$ cat src/rtl/md_pkg.sv
// Shared types for the MD ring fabric: force payloads, ring packets and injector FIFO entries.
package md_pkg;

  localparam int unsigned MD_DATA_WIDTH        = 32;
  localparam int unsigned MD_PARTICLE_ID_WIDTH = 7;
  localparam int unsigned MD_NODE_ID_WIDTH     = 6;
  localparam int unsigned MD_FORCE_CACHE_WIDTH = 3 * MD_DATA_WIDTH;

  // Force vector packed as {fz, fy, fx}.
  typedef struct packed {
    logic [MD_PARTICLE_ID_WIDTH-1:0] pid;
    logic [MD_FORCE_CACHE_WIDTH-1:0] force_vec;
  } force_data_t;

  typedef struct packed {
    logic [MD_NODE_ID_WIDTH-1:0] dest_id;
    force_data_t                 payload;
  } packet_t;

  // A marker entry carries only the batch-end flag; it is never presented to the ring.
  typedef struct packed {
    logic    marker;
    logic    last;
    packet_t packet;
  } inj_entry_t;

  localparam int unsigned MD_FORCE_DATA_WIDTH = $bits(force_data_t);
  localparam int unsigned MD_PACKET_WIDTH     = $bits(packet_t);
  localparam int unsigned MD_INJ_ENTRY_WIDTH  = $bits(inj_entry_t);

  typedef enum logic {
    StIdle,
    StActive
  } batch_state_e;

endpackage

$ cat src/rtl/md_sync_fifo.sv
// Synchronous first-word-fall-through FIFO with occupancy count and async active-high reset.
module md_sync_fifo #(
  parameter int unsigned WIDTH = 8,
  parameter int unsigned DEPTH = 8,
  localparam int unsigned PTR_W = (DEPTH > 1) ? $clog2(DEPTH) : 1,
  localparam int unsigned CNT_W = PTR_W + 1
) (
  input  logic             clk,
  input  logic             rst,
  input  logic             wr_en,
  input  logic [WIDTH-1:0] wr_data,
  input  logic             rd_en,
  output logic [WIDTH-1:0] rd_data,
  output logic             empty,
  output logic [CNT_W-1:0] count
);

  logic [WIDTH-1:0] mem_q [DEPTH];
  logic [PTR_W-1:0] wr_ptr_q, wr_ptr_d;
  logic [PTR_W-1:0] rd_ptr_q, rd_ptr_d;
  logic [CNT_W-1:0] count_q, count_d;
  logic             full;
  logic             do_wr;
  logic             do_rd;

  // Full refuses a write even when a read frees a slot in the same cycle.
  assign full    = (count_q == CNT_W'(DEPTH));
  assign empty   = (count_q == '0);
  assign do_wr   = wr_en & ~full;
  assign do_rd   = rd_en & ~empty;
  assign rd_data = mem_q[rd_ptr_q];
  assign count   = count_q;

  always_comb begin
    wr_ptr_d = wr_ptr_q;
    rd_ptr_d = rd_ptr_q;
    count_d  = count_q;
    if (do_wr) wr_ptr_d = PTR_W'(wr_ptr_q + 1'b1);
    if (do_rd) rd_ptr_d = PTR_W'(rd_ptr_q + 1'b1);
    unique case ({do_wr, do_rd})
      2'b10:   count_d = count_q + 1'b1;
      2'b01:   count_d = count_q - 1'b1;
      default: count_d = count_q;
    endcase
  end

  always_ff @(posedge clk or posedge rst) begin
    if (rst) begin
      wr_ptr_q <= '0;
      rd_ptr_q <= '0;
      count_q  <= '0;
    end else begin
      wr_ptr_q <= wr_ptr_d;
      rd_ptr_q <= rd_ptr_d;
      count_q  <= count_d;
    end
  end

  always_ff @(posedge clk) begin
    if (do_wr) mem_q[wr_ptr_q] <= wr_data;
  end

endmodule

$ cat src/rtl/ring_injector.sv
// Transmit-side injector: buffers PE force beats, filters zero forces, injects packets into the
// ring node under pe_ready flow control and reports batch completion.
module ring_injector
  import md_pkg::*;
#(
  parameter int unsigned DATA_WIDTH        = MD_DATA_WIDTH,
  parameter int unsigned PARTICLE_ID_WIDTH = MD_PARTICLE_ID_WIDTH,
  parameter int unsigned NODE_ID_WIDTH     = MD_NODE_ID_WIDTH,
  parameter int unsigned FORCE_CACHE_WIDTH = 3 * DATA_WIDTH,
  parameter int unsigned FORCE_DATA_WIDTH  = FORCE_CACHE_WIDTH + PARTICLE_ID_WIDTH,
  parameter int unsigned PACKET_WIDTH      = FORCE_DATA_WIDTH + NODE_ID_WIDTH,
  parameter int unsigned FIFO_DEPTH        = 8,
  parameter bit          DROP_ZERO         = 1'b1,
  localparam int unsigned CNT_W = $clog2(FIFO_DEPTH) + 1
) (
  input  logic                         clk,
  input  logic                         rst,
  input  logic [FORCE_CACHE_WIDTH-1:0] pe_force_in,
  input  logic [PARTICLE_ID_WIDTH-1:0] pe_pid_in,
  input  logic [NODE_ID_WIDTH-1:0]     pe_dest_in,
  input  logic                         pe_last_in,
  input  logic                         pe_force_valid,
  output logic                         in_ready,
  output packet_t                      pkt_out,
  output logic                         pkt_valid,
  input  logic                         pkt_ready,
  output logic                         batch_busy,
  output logic                         batch_done,
  output logic [15:0]                  pkt_count,
  output logic                         overflow
);

  logic [FORCE_DATA_WIDTH-1:0] payload_bits;
  logic [PACKET_WIDTH-1:0]     packet_bits;
  inj_entry_t                  wr_entry;
  inj_entry_t                  head;
  logic [MD_INJ_ENTRY_WIDTH-1:0] head_bits;
  logic                        fifo_empty;
  logic [CNT_W-1:0]            fifo_count;

  logic accept;
  logic is_zero;
  logic push;
  logic normal_pop;
  logic marker_pop;
  logic pop;
  logic done_pop;

  batch_state_e state_q, state_d;
  logic         batch_done_q;
  logic [15:0]  pkt_count_q;
  logic         overflow_q;

  assign in_ready = (fifo_count != CNT_W'(FIFO_DEPTH));
  assign accept   = pe_force_valid & in_ready;
  assign is_zero  = DROP_ZERO && (pe_force_in == '0);
  // Zero forces vanish unless they close a batch; then only the last flag survives as a marker.
  assign push     = accept & ~(is_zero & ~pe_last_in);

  assign payload_bits     = {pe_pid_in, pe_force_in};
  assign packet_bits      = {pe_dest_in, payload_bits};
  assign wr_entry.marker  = is_zero;
  assign wr_entry.last    = pe_last_in;
  assign wr_entry.packet  = packet_bits;

  md_sync_fifo #(
    .WIDTH (MD_INJ_ENTRY_WIDTH),
    .DEPTH (FIFO_DEPTH)
  ) u_fifo (
    .clk     (clk),
    .rst     (rst),
    .wr_en   (push),
    .wr_data (wr_entry),
    .rd_en   (pop),
    .rd_data (head_bits),
    .empty   (fifo_empty),
    .count   (fifo_count)
  );

  assign head       = head_bits;
  assign pkt_valid  = ~fifo_empty & ~head.marker;
  assign pkt_out    = pkt_valid ? head.packet : '0;
  assign normal_pop = pkt_valid & pkt_ready;
  assign marker_pop = ~fifo_empty & head.marker;
  assign pop        = normal_pop | marker_pop;
  assign done_pop   = pop & head.last;

  always_ff @(posedge clk or posedge rst) begin
    if (rst) begin
      state_q <= StIdle;
    end else begin
      state_q <= state_d;
    end
  end

  always_comb begin
    state_d = state_q;
    unique case (state_q)
      StIdle:   if (accept) state_d = StActive;
      StActive: if (done_pop && !accept) state_d = StIdle;
      default:  state_d = StIdle;
    endcase
  end

  always_comb begin
    batch_busy = (state_q == StActive);
  end

  always_ff @(posedge clk or posedge rst) begin
    if (rst) begin
      batch_done_q <= 1'b0;
      pkt_count_q  <= '0;
      overflow_q   <= 1'b0;
    end else begin
      batch_done_q <= done_pop;
      if (normal_pop) pkt_count_q <= pkt_count_q + 16'd1;
      if (pe_force_valid && !in_ready) overflow_q <= 1'b1;
    end
  end

  assign batch_done = batch_done_q;
  assign pkt_count  = pkt_count_q;
  assign overflow   = overflow_q;

endmodule

$ cat config.mk
export PLATFORM = ihp-sg13g2
export DESIGN_NAME = ring_injector
export DESIGN_NICKNAME = d
export VERILOG_FILES = /design/src/rtl/md_pkg.sv /design/src/rtl/md_sync_fifo.sv /design/src/rtl/ring_injector.sv
export SDC_FILE = /design/constraint.sdc
export NUM_CORES = 1
export LEC_CHECK = 0
export BUFFER_PORTS_ARGS = -buffer_cell sg13g2_buf_2
export CORE_MARGIN = 20
export CORE_UTILIZATION = 60
export CTS_BUF_LIST = sg13g2_buf_8
export CTS_CLUSTER_DIAMETER = 100
export DETAILED_ROUTE_END_ITERATION = 8
export GPL_TIMING_DRIVEN = 0
export HOLD_SLACK_MARGIN = 0.08
export PLACE_DENSITY = 0.82
export SLEW_MARGIN = 10
export SYNTH_ARGS = -nofsm -noshare
export SYNTH_HDL_FRONTEND = slang
export SYNTH_SLANG_ARGS = --single-unit
$ cat constraint.sdc
create_clock -name clk -period 3.3 [get_ports clk]
set_clock_uncertainty 0.1 [all_clocks]
set_input_delay 0.165 -clock clk [delete_from_list [all_inputs] [get_ports clk]]
set_output_delay 0.165 -clock clk [all_outputs]
set_load 0.03 [all_outputs]
Word-level counts from Yosys, hierarchy flattened
Memories as Yosys holds them, arrays and structs flattened.
Cells that the tools add are included.
{"block": "totals", "register_bits": 29, "latchBits": 0, "ram_bits": 888, "rom_bits": 0, "input_bits": 114, "output_inout_bits": 130, "memories": 1}
{"block": "op_classes", "add_sub_neg": 5, "mul": 0, "div": 0, "order_cmp": 0, "eq_ne": 4, "n_shift": 0, "n_mux": 7, "bitwise": 16, "reduce_logical": 7}
{"memory": "u_fifo.mem_q", "words": 8, "word_bits": 111, "read_ports": 1, "rd_clocked_by_memory_dff": 0, "wr": 1, "line_no": "md_sync_fifo.sv:18", "text": "logic [WIDTH-1:0] mem_q [DEPTH];"}
{"op": "$mux 109", "count": 1}
{"op": "$logic_not 96->1", "count": 1}
{"op": "$add 16x1->16 const B", "count": 1}
{"op": "$and 1x1->1", "count": 9}
{"op": "$pmux 4 s2", "count": 1}
{"op": "$add 3x1->3 const B", "count": 2}
{"op": "$not 1->1", "count": 6}
{"op": "$add 4x1->4 const B", "count": 1}
{"op": "$eq 4x4->1 const B", "count": 1}
{"op": "$logic_not 4->1", "count": 1}
{"op": "$mux 1", "count": 4}
{"op": "$ne 4x4->1 const B", "count": 1}
{"op": "$sub 4x1->4 const B", "count": 1}
{"op": "$eq 2x1->1 const B", "count": 1}
{"op": "$eq 2x2->1 const B", "count": 1}
{"op": "$logic_and 1x1->1", "count": 2}
{"op": "$logic_not 1->1", "count": 2}
{"op": "$pmux 1 s2", "count": 1}
{"op": "$reduce_bool 2->1", "count": 1}
{"op": "$or 1x1->1", "count": 1}

Depth between registers and ports, before layout
Gate-level depths: netlist of run 1.
{"block": "depth", "word_depth": 9, "depth_mapped": 12, "depth_no_buf": 6}

By module
Synthesis of run 1 repeated with hierarchy kept, for this count alone.
{"block": "unflattened", "cells_unflattened": 2704, "hier_area_um2": 79289.3}
{"mod": "md_sync_fifo", "n_inst": 1, "cells_per_inst": 2477, "area_per_inst_um2": 76350.0}
{"mod": "ring_injector", "n_inst": 1, "cells_per_inst": 227, "area_per_inst_um2": 2939.3}

Worst setup path before layout of run 1
Ideal clock, no wire load.
{"block": "synth_path", "kind": "input port to flip-flop", "startpoint": "input pe_force_in[94]", "endpoint": "memory u_fifo.mem_q[0][109] (netlist name)", "setup_ps": 122, "arrival_time_ps": 1433, "setup_slack_ps": 1644, "path_stages": 12, "path_buffers": 6, "path_cell_list": "buf_8 -> nor4_1 -> nand4_1 -> nor4_2 -> a21oi_2 -> buf_8 -> buf_16 -> nand3_1 -> buf_8 -> buf_16 -> buf_16 -> mux2_1"}
{"block": "synth_between", "elab_chain_cells": 7}
{"item": "start: declaration", "line_no": "ring_injector.sv:18", "text": "input logic [FORCE_CACHE_WIDTH-1:0] pe_force_in,"}
{"item": "$logic_not 96->1", "line_no": "ring_injector.sv:56", "text": "assign is_zero = DROP_ZERO && (pe_force_in == '0);"}
{"item": "$and 1x1->1", "line_no": "ring_injector.sv:58", "text": "assign push = accept & ~(is_zero & ~pe_last_in);"}
{"item": "$not 1->1", "line_no": "ring_injector.sv:58"}
{"item": "$and 1x1->1", "line_no": "ring_injector.sv:58"}
{"item": "$and 1x1->1", "line_no": "md_sync_fifo.sv:29", "text": "assign do_wr = wr_en & ~full;"}
{"item": "$mux 1", "line_no": "md_sync_fifo.sv:60", "text": "if (do_wr) mem_q[wr_ptr_q] <= wr_data;"}
{"item": "$mux 1 (implied by the code)", "line_no": "md_sync_fifo.sv:60"}
{"item": "end: declaration", "line_no": "md_sync_fifo.sv:18"}
No other way between the ends.

Worst setup path after layout of run 1
{"block": "layout_path", "startpoint": "input pe_force_in[88]", "endpoint": "memory u_fifo.mem_q[0][108] (netlist name)"}
Same word-level chain as after synthesis.

==> impl_metrics.env, run 1 <==
export IMPL_yosysWarnings=1
export IMPL_finalHoldViolCount=0
export IMPL_cp_slowest_cell="nand4_1"
export IMPL_final_nets=4486
export IMPL_ant_nets=0
export IMPL_grt_pass1_wl_mm=229
export IMPL_antenna_cells=0
export IMPL_cpPeakStageDelay_ns=0.59
export IMPL_root_buffer="buf_8"
export IMPL_overflow=0
export IMPL_slew_violations=0
export IMPL_power_density_nw_per_um2=503
export IMPL_cts_buffer_depth=4
export IMPL_status="complete, but fails checks"
export IMPL_hold_path_class="input port to asynchronous set/reset pin"
export IMPL_cellLeakagePower_nw=3010
export IMPL_violations="fanout limit"
export IMPL_endpoint_kind="register"
export IMPL_n_fill_cell=5051
export IMPL_fin_crit_ns=3.10
export IMPL_hold_ws_ns=0.148
export IMPL_crit_type="input port to register"
export IMPL_rows=95
export IMPL_vias=25738
export IMPL_max_freq_mhz=322
export IMPL_drtPass1Iterations=5
export IMPL_yosysUniqueCellTypes=33
export IMPL_syn_inst=2805
export IMPL_postPlaceCellArea_um2=88500
export IMPL_clock_sinks=917
export IMPL_vdd_drop_max_mv=8.18
export IMPL_cts_max_level=5
export IMPL_dieArea_um2=162000
export IMPL_place_congestion=0.496
export IMPL_drc=0
export IMPL_finalCritPeriodShare=0.940
export IMPL_layout_drive_gt1_share=0.123
export IMPL_grt_max_degree=17
export IMPL_routed_wirelength_mm=157
export IMPL_hpwl_mm=119
export IMPL_synth_area_per_cell_um2=28.1
export IMPL_grt_antenna_before_repair=0
export IMPL_arrival_ns=3.33
export IMPL_drv_fanout=1
export IMPL_initialDrtViolationCount=1165
export IMPL_worstPathCellList="dlygate4sd3_1 -> buf_4 -> buf_1 -> nor4_1 -> nand4_1 -> nor3_1 -> a21oi_2 -> buf_8 -> buf_16 -> buf_1 -> nand3_1 -> buf_8 -> buf_16 -> buf_16 -> buf_1 -> mux2_1"
export IMPL_tap_cells=0
export IMPL_initial_core_util=0.606
export IMPL_cts_tree="done"
export IMPL_design_area_um2=94600
export IMPL_layout_setup_ws_ns=0.198
export IMPL_place_ws_ns=-0.0279
export IMPL_slew_headroom=0.702
export IMPL_clk_latency_ns=0.45
export IMPL_synth_area_um2=78900
export IMPL_setup_violations_final=0
export IMPL_ios=244
export IMPL_fin_setup_tns_ns=0
export IMPL_cp_required_ns=3.52
export IMPL_start_kind="input port"
export IMPL_fp_dieW_um=403
export IMPL_worst_slew_pin_slew_ns=0.747
export IMPL_clk_pin_slew_ns=0.03
export IMPL_port_buffers=132
export IMPL_area_growth_pct=19.8
export IMPL_ys_seq_area_frac=0.569
export IMPL_ys_seq_elements=917
export IMPL_cap_violations=0
export IMPL_crit_fanout=8
export IMPL_power_total_mw=47.6
export IMPL_cts_buffers=164
export IMPL_first_global_vias=28418
export IMPL_grt_usage=0.124
export IMPL_wl_per_cell_um=35.8
export IMPL_die_y_um=403
export IMPL_rsz0062_at_grt="no"
export IMPL_core_um2=130000
export IMPL_via_per_inst=5.87
export IMPL_worst_r2r_cell_count=14
==> sequential cells by signal, indices dropped and copies added, names as in the netlist <==
register and cells:
u_fifo.mem_q 888, batch_done 1, u_fifo.count 4, pkt_count 16, batch_busy 1, overflow 1, u_fifo.wr_ptr_q 3, u_fifo.rd_ptr_q 3
==> synth_stat cells <==
library cell / n / area [um^2]
and3_1: 1 / 12.7
mux2_1: 894 / 16200
a22oi_1: 1 / 10.8
nand4_1: 11 / 120
buf_1: 100 / 726
or2_1: 1 / 9.07
or3_1: 1 / 12.7
buf_8: 74 / 1750
mux4_1: 221 / 8420
nand2_1: 8 / 58.1
nor4_1: 25 / 272
a21oi_2: 1 / 14.5
nor4_2: 3 / 65.3
and3_2: 1 / 12.7
nand2b_1: 2 / 18.1
o21ai_1: 2 / 18.1
nand3_1: 14 / 127
nor2_1: 115 / 835
dfrbpq_1: 917 / 44900
nor2b_1: 112 / 1020
xnor2_1: 21 / 305
xor2_1: 5 / 72.6
buf_16: 26 / 1180
buf_2: 32 / 290
nor3_1: 2 / 18.1
and4_1: 2 / 29.0
tiehi: 1 / 7.26
and2_1: 2 / 18.1
inv_1: 9 / 49.0
a21oi_1: 110 / 998
or4_1: 1 / 14.5
buf_4: 89 / 1290
nor3_2: 1 / 16.3
==> power breakdown <==
group,switching [mW],total (mW),internal [mW]
clock,2.92,6.87,3.95
combinational,7.19,16.3,9.14
sequential,1.86,24.4,22.5
total,12.0,47.6,35.6
==> worst paths after layout <==
kind                                             start                             end  slack, ns
setup / recovery                       pe_force_in[88]  u_fifo.mem_q[0][108]$_DFFE_PP_       0.20
hold / removal                                     rst        pkt_count[9]$_DFFE_PP0P_       0.15
setup reg to reg           u_fifo.count[0]$_DFFE_PP0P_   u_fifo.mem_q[0][45]$_DFFE_PP_       0.99
hold reg to reg              pkt_count[15]$_DFFE_PP0P_       pkt_count[15]$_DFFE_PP0P_       0.18
max in group asynchronous                          rst  u_fifo.wr_ptr_q[2]$_DFFE_PP0P_       2.33
min in group clk             pkt_count[15]$_DFFE_PP0P_       pkt_count[15]$_DFFE_PP0P_       0.18
==> logic make-up after synthesis <==
kind of cell           Yosys count  synth area share
AND/OR/NAND/NOR                302            0.0336
AO/OA/AOI/OAI                  114            0.0132
buffers and inverters          330            0.0669
flip-flops                     917             0.569
XOR/XNOR                        26           0.00478
other                            1         0.0000920
multiplexers                  1115             0.312
==> layout by cell type, fill, tap and decap left out <==
master         count
nor2b_1          112
and3_1             1
or4_1              1
nand2b_1           2
nor4_2             5
and2_1             2
o21ai_1            2
nor3_1             2
buf_2            165
and3_2             1
dfrbpq_1         917
xnor2_1           21
buf_4             89
nand2_1            8
nor4_1            23
nand4_1           11
nor3_2             1
tiehi            888
a22oi_1            1
inv_1             10
nor2_1           115
mux4_1           221
buf_1            369
and4_1             2
or2_1              1
xor2_1             5
a21oi_1          110
buf_16            26
or3_1              1
mux2_1           894
inv_2              1
nand3_1           14
buf_8            251
a21oi_2            1
dlygate4sd3_1    112
==> critical path: cells and delay by family <==
family / cells / cell delay [ns]
AO/OA/AOI/OAI: 1 / 0.11
buffers and inverters: 10 / 1.52
multiplexers: 1 / 0.23
AND/OR/NAND/NOR: 4 / 1.29
==> timing repair <==
item                       in CTS  in global routing
setup buffers                   0                  0
hold endpoints to repair      878                  0
hold buffers                  112                  0
gates resized for setup         1                  2
gates cloned                    0                  0
setup endpoints to repair      27                160
==> layer usage <==
layer	up-vias	share of wire	track usage	wire [um]
Metal5	-	0	0	0
Metal4	0	0.018	0.00249	2810
Metal3	326	0.47	0.212	73100
Metal2	11992	0.52	0.290	81200
Metal1	13420	-	-	-
==> area by class of cell <==
cell class	instances	area [um^2]	area share
inverter	9	49.0	0.000518
tie	888	6440	0.0682
clock inverter	2	12.7	0.000134
clock buffer	177	4170	0.0442
multi-input combinational	1557	28700	0.304
buffer	321	5230	0.0553
timing repair buffer	514	4990	0.0527
sequential	917	44900	0.475
==> per-stage QoR <==
stage	cells	utilization
floorplan	3692	-
global placement	3824	0.665
detailed placement	4093	0.680
CTS	4384	0.726
global route	4385	0.727
finish	4385	0.727
Note: power is estimated with default switching activity, not from simulation.
==> run 2: changes to the inputs <==
--- a/config.mk
+++ b/config.mk
@@ -5,6 +5,7 @@
 export SDC_FILE = /design/constraint.sdc
 export NUM_CORES = 1
 export LEC_CHECK = 0
+export ABC_AREA = 1
 export BUFFER_PORTS_ARGS = -buffer_cell sg13g2_buf_2
 export CORE_MARGIN = 20
 export CORE_UTILIZATION = 60
@@ -14,6 +15,7 @@
 export GPL_TIMING_DRIVEN = 0
 export HOLD_SLACK_MARGIN = 0.08
 export PLACE_DENSITY = 0.82
+export RECOVER_POWER = 25
 export SLEW_MARGIN = 10
 export SYNTH_ARGS = -nofsm -noshare
 export SYNTH_HDL_FRONTEND = slang
==> run 2 against run 1 <==
  * The flow finishes with violations (fanout limit, setup timing)
  * Largest power group unchanged
  * Total power grew 1.8%
  * Final cell count grew 42%
  * Sequential share of layout area shrank 0.051 points
  * Worst hold slack gained 0.032 ns
  * Clock power grew 2%
  * Wire length grew 73%
  * Critical path depth grew 3
  * Flip-flop and latch count is the same
  * Fmax shrank 7.3%
==> impl_metrics.env, run 2 <==
export IMPL_grt_usage=0.211
export IMPL_wl_per_cell_um=43.7
export IMPL_dieArea_um2=162000
export IMPL_slew_violations=0
export IMPL_cts_tree="done"
export IMPL_register_area_um2=44900
export IMPL_root_buffer="buf_8"
export IMPL_cpPeakStageDelay_ns=0.40
export IMPL_synth_area_um2=78800
export IMPL_cts_buffers=164
export IMPL_cp_top_family="buffers and inverters"
export IMPL_cts_buffer_depth=4
export IMPL_crit_buf_inv=10
export IMPL_port_buffers=243
export IMPL_antenna_cells=0
export IMPL_grt_max_degree=17
export IMPL_clk_pin_slew_ns=0.03
export IMPL_cp_required_ns=3.52
export IMPL_synth_top_area_frac=0.570
export IMPL_mostFrequentLayoutCell="nand2_1"
export IMPL_yosysWarnings=1
export IMPL_synth_area_top_cells="dfrbpq_1 (57%), o21ai_1 (12%), nand2_1 (9.7%)"
export IMPL_power_total_mw=48.4
export IMPL_fin_setup_tns_ns=-0.352
export IMPL_regMostFlops="u_fifo.mem_q"
export IMPL_crit_top_cell="buf_1"
export IMPL_n_fill_cell=5752
export IMPL_synth_common_cells="nand2_1 (1052), o21ai_1 (1001), dfrbpq_1 (917), inv_1 (242), a221oi_1 (184)"
export IMPL_power_density_nw_per_um2=512
export IMPL_via_per_inst=6.83
export IMPL_fin_crit_ns=3.35
export IMPL_ant_nets=0
export IMPL_syn_inst=4431
export IMPL_tap_cells=0
export IMPL_synth_flop_cell="dfrbpq_1"
export IMPL_rows=95
export IMPL_status="complete, but fails checks"
export IMPL_cellLeakagePower_nw=2810
export IMPL_fp_dieW_um=402
export IMPL_endpoint_kind="register"
export IMPL_hpwl_mm=209
export IMPL_start_kind="input port"
export IMPL_final_nets=6309
export IMPL_arrival_ns=3.56
export IMPL_synth_most_common_cell="nand2_1"
export IMPL_initialDrtViolationCount=5599
export IMPL_routed_wirelength_mm=271
export IMPL_vias=42419
export IMPL_worst_slew_pin_slew_ns=0.743
export IMPL_cp_slowest_cell="buf_1"
export IMPL_die_y_um=402
export IMPL_overflow=0
export IMPL_core_um2=130000
export IMPL_grt_antenna_before_repair=1
export IMPL_place_congestion=0.524
export IMPL_worstPathCellList="dlygate4sd3_1 -> buf_1 -> inv_4 -> buf_1 -> nand3_1 -> nor2_1 -> nand2_1 -> nor3_2 -> nand3_1 -> nand2_2 -> nor2b_1 -> buf_4 -> nand2_1 -> buf_8 -> buf_8 -> buf_1 -> buf_1 -> buf_1 -> o21ai_1"
export IMPL_drc=0
export IMPL_synth_top_area_cell="dfrbpq_1"
export IMPL_yosysUniqueCellTypes=32
export IMPL_vdd_drop_max_mv=15.7
export IMPL_ios=244
export IMPL_grt_pass1_wl_mm=364
export IMPL_initial_core_util=0.606
export IMPL_ys_seq_area_frac=0.570
export IMPL_hold_path_class="register to register"
export IMPL_drtPass1Iterations=7
export IMPL_finalCritPeriodShare=1.01
export IMPL_crit_type="input port to register"
export IMPL_layout_setup_ws_ns=-0.0462
export IMPL_cts_max_level=5
export IMPL_area_growth_pct=20.2
export IMPL_slew_headroom=0.704
export IMPL_rsz0062_at_grt="no"
export IMPL_violations="fanout limit, setup timing"
export IMPL_multi_input_area_um2=26800
export IMPL_cap_violations=0
export IMPL_max_freq_mhz=299
export IMPL_setup_violations_final=10
export IMPL_largest_reg_flops=888
export IMPL_drv_fanout=1
export IMPL_layout_cells_most_common_list="nand2_1 (1054), o21ai_1 (1001), dfrbpq_1 (917)"
export IMPL_first_global_vias=39183
export IMPL_clock_sinks=917
export IMPL_ys_seq_elements=917
export IMPL_clk_latency_ns=0.45
export IMPL_fin_util=0.728
export IMPL_crit_fanout=8
export IMPL_finalHoldViolCount=0
export IMPL_layout_drive_gt1_share=0.0975
export IMPL_synth_area_per_cell_um2=17.8
[run 2: changes by cell type after synthesis, sizes merged, moves of 39 or more]
cell    delta
nand2   +1050
o21ai    +999
mux2     -790
inv      +242
mux4     -221
a221oi   +184
a21o      +75
nor3      +49
nor2      -47
buf       +39
[run 2: cells by family after synthesis]
| kind of cell | count (synthesis) | synth area share |
|---|---|---|
| AOI/OAI and AO/OA | 1447 | 0.184 |
| muxes | 104 | 0.0240 |
| xor gates and xnor gates | 18 | 0.00332 |
| other | 1 | 0.0000922 |
| buffers and inverters | 611 | 0.0892 |
| DFF | 917 | 0.570 |
| and+or+nand+nor | 1333 | 0.129 |
[run 2: worst reg2reg max path: stages (launching register included)]
cell and delay [ns]:
dfrbpq_1 0.20, buf_2 0.10, nand2_2 0.04, buf_8 0.09, inv_2 0.03, buf_8 0.07
buf_1 0.15, a21oi_1 0.10, nand3_1 0.10, nand2_2 0.09, nand2_2 0.11, nor2_1 0.12
dlygate4sd3_1 0.44, buf_1 0.17, and3_1 0.15, buf_1 0.11, nand2_1 0.10, nor2_1 0.11
nand2_1 0.08, xnor2_1 0.10
[run 2: area by class of cell]
| cell class | count | share of cell area |
|---|---|---|
| Inverter | 251 | 0.0149 |
| Tie cell | 888 | 0.0681 |
| Buffer | 360 | 0.0436 |
| Clock buffer | 177 | 0.0441 |
| Timing Repair Buffer | 711 | 0.0715 |
| Sequential cell | 917 | 0.475 |
| Clock inverter | 2 | 0.000134 |
| Multi-Input combinational cell | 2902 | 0.283 |
[run 2: report_power, final]
group          internal [mW]  total, mW  switching (mW)
clock network           3.96       7.01            3.05
registers               21.7       23.4            1.67
logic                   5.43       18.1            12.6
[run 2: what timing repair did]
item,CTS,global route
setup buffers,0,0
endpoints found under the hold margin,887,0
endpoints found under the setup margin,89,266
pin swaps,1,2
hold buffers,116,0
resized for setup,32,44
[run 2: stage by stage]
stage                     cell area (um^2)  worst slack [ns]  hold slack [ns]  instances
after detailed placement             89900            -0.260            0.175       5911
after global placement               87400             0.468            0.172       5561
final                                94700           -0.0462            0.180       6208
after floorplan                      85200              1.71            0.165       5318
after CTS                            96100           0.00290            0.122       6206
after global routing                 94700           0.00403            0.110       6208
[run 2: layer usage]
metal   track usage  wire (um)  part of all wire
Metal4       0.0670      43600              0.16
Metal5       0.0124       7090             0.026
Metal3        0.336     117000              0.43
Metal2        0.445     104000              0.38
[run 2: worst paths after layout]
path / from / endpoint / slack, ns / depth (start not counted)
max reg2reg: u_fifo.rd_ptr_q[0]$_DFFE_PP0P_ / pkt_count[15]$_DFFE_PP0P_ / 0.60 / 19
min in group asynchronous: rst / pkt_count[14]$_DFFE_PP0P_ / 0.33 / 4
max in group asynchronous: rst / u_fifo.count[1]$_DFFE_PP0P_ / 2.12 / 6
min: overflow$_DFFE_PP0P_ / overflow$_DFFE_PP0P_ / 0.18 / 1
min reg2reg: overflow$_DFFE_PP0P_ / overflow$_DFFE_PP0P_ / 0.18 / 1
max: pe_force_in[17] / u_fifo.mem_q[5][107]$_DFFE_PP_ / -0.05 / 19
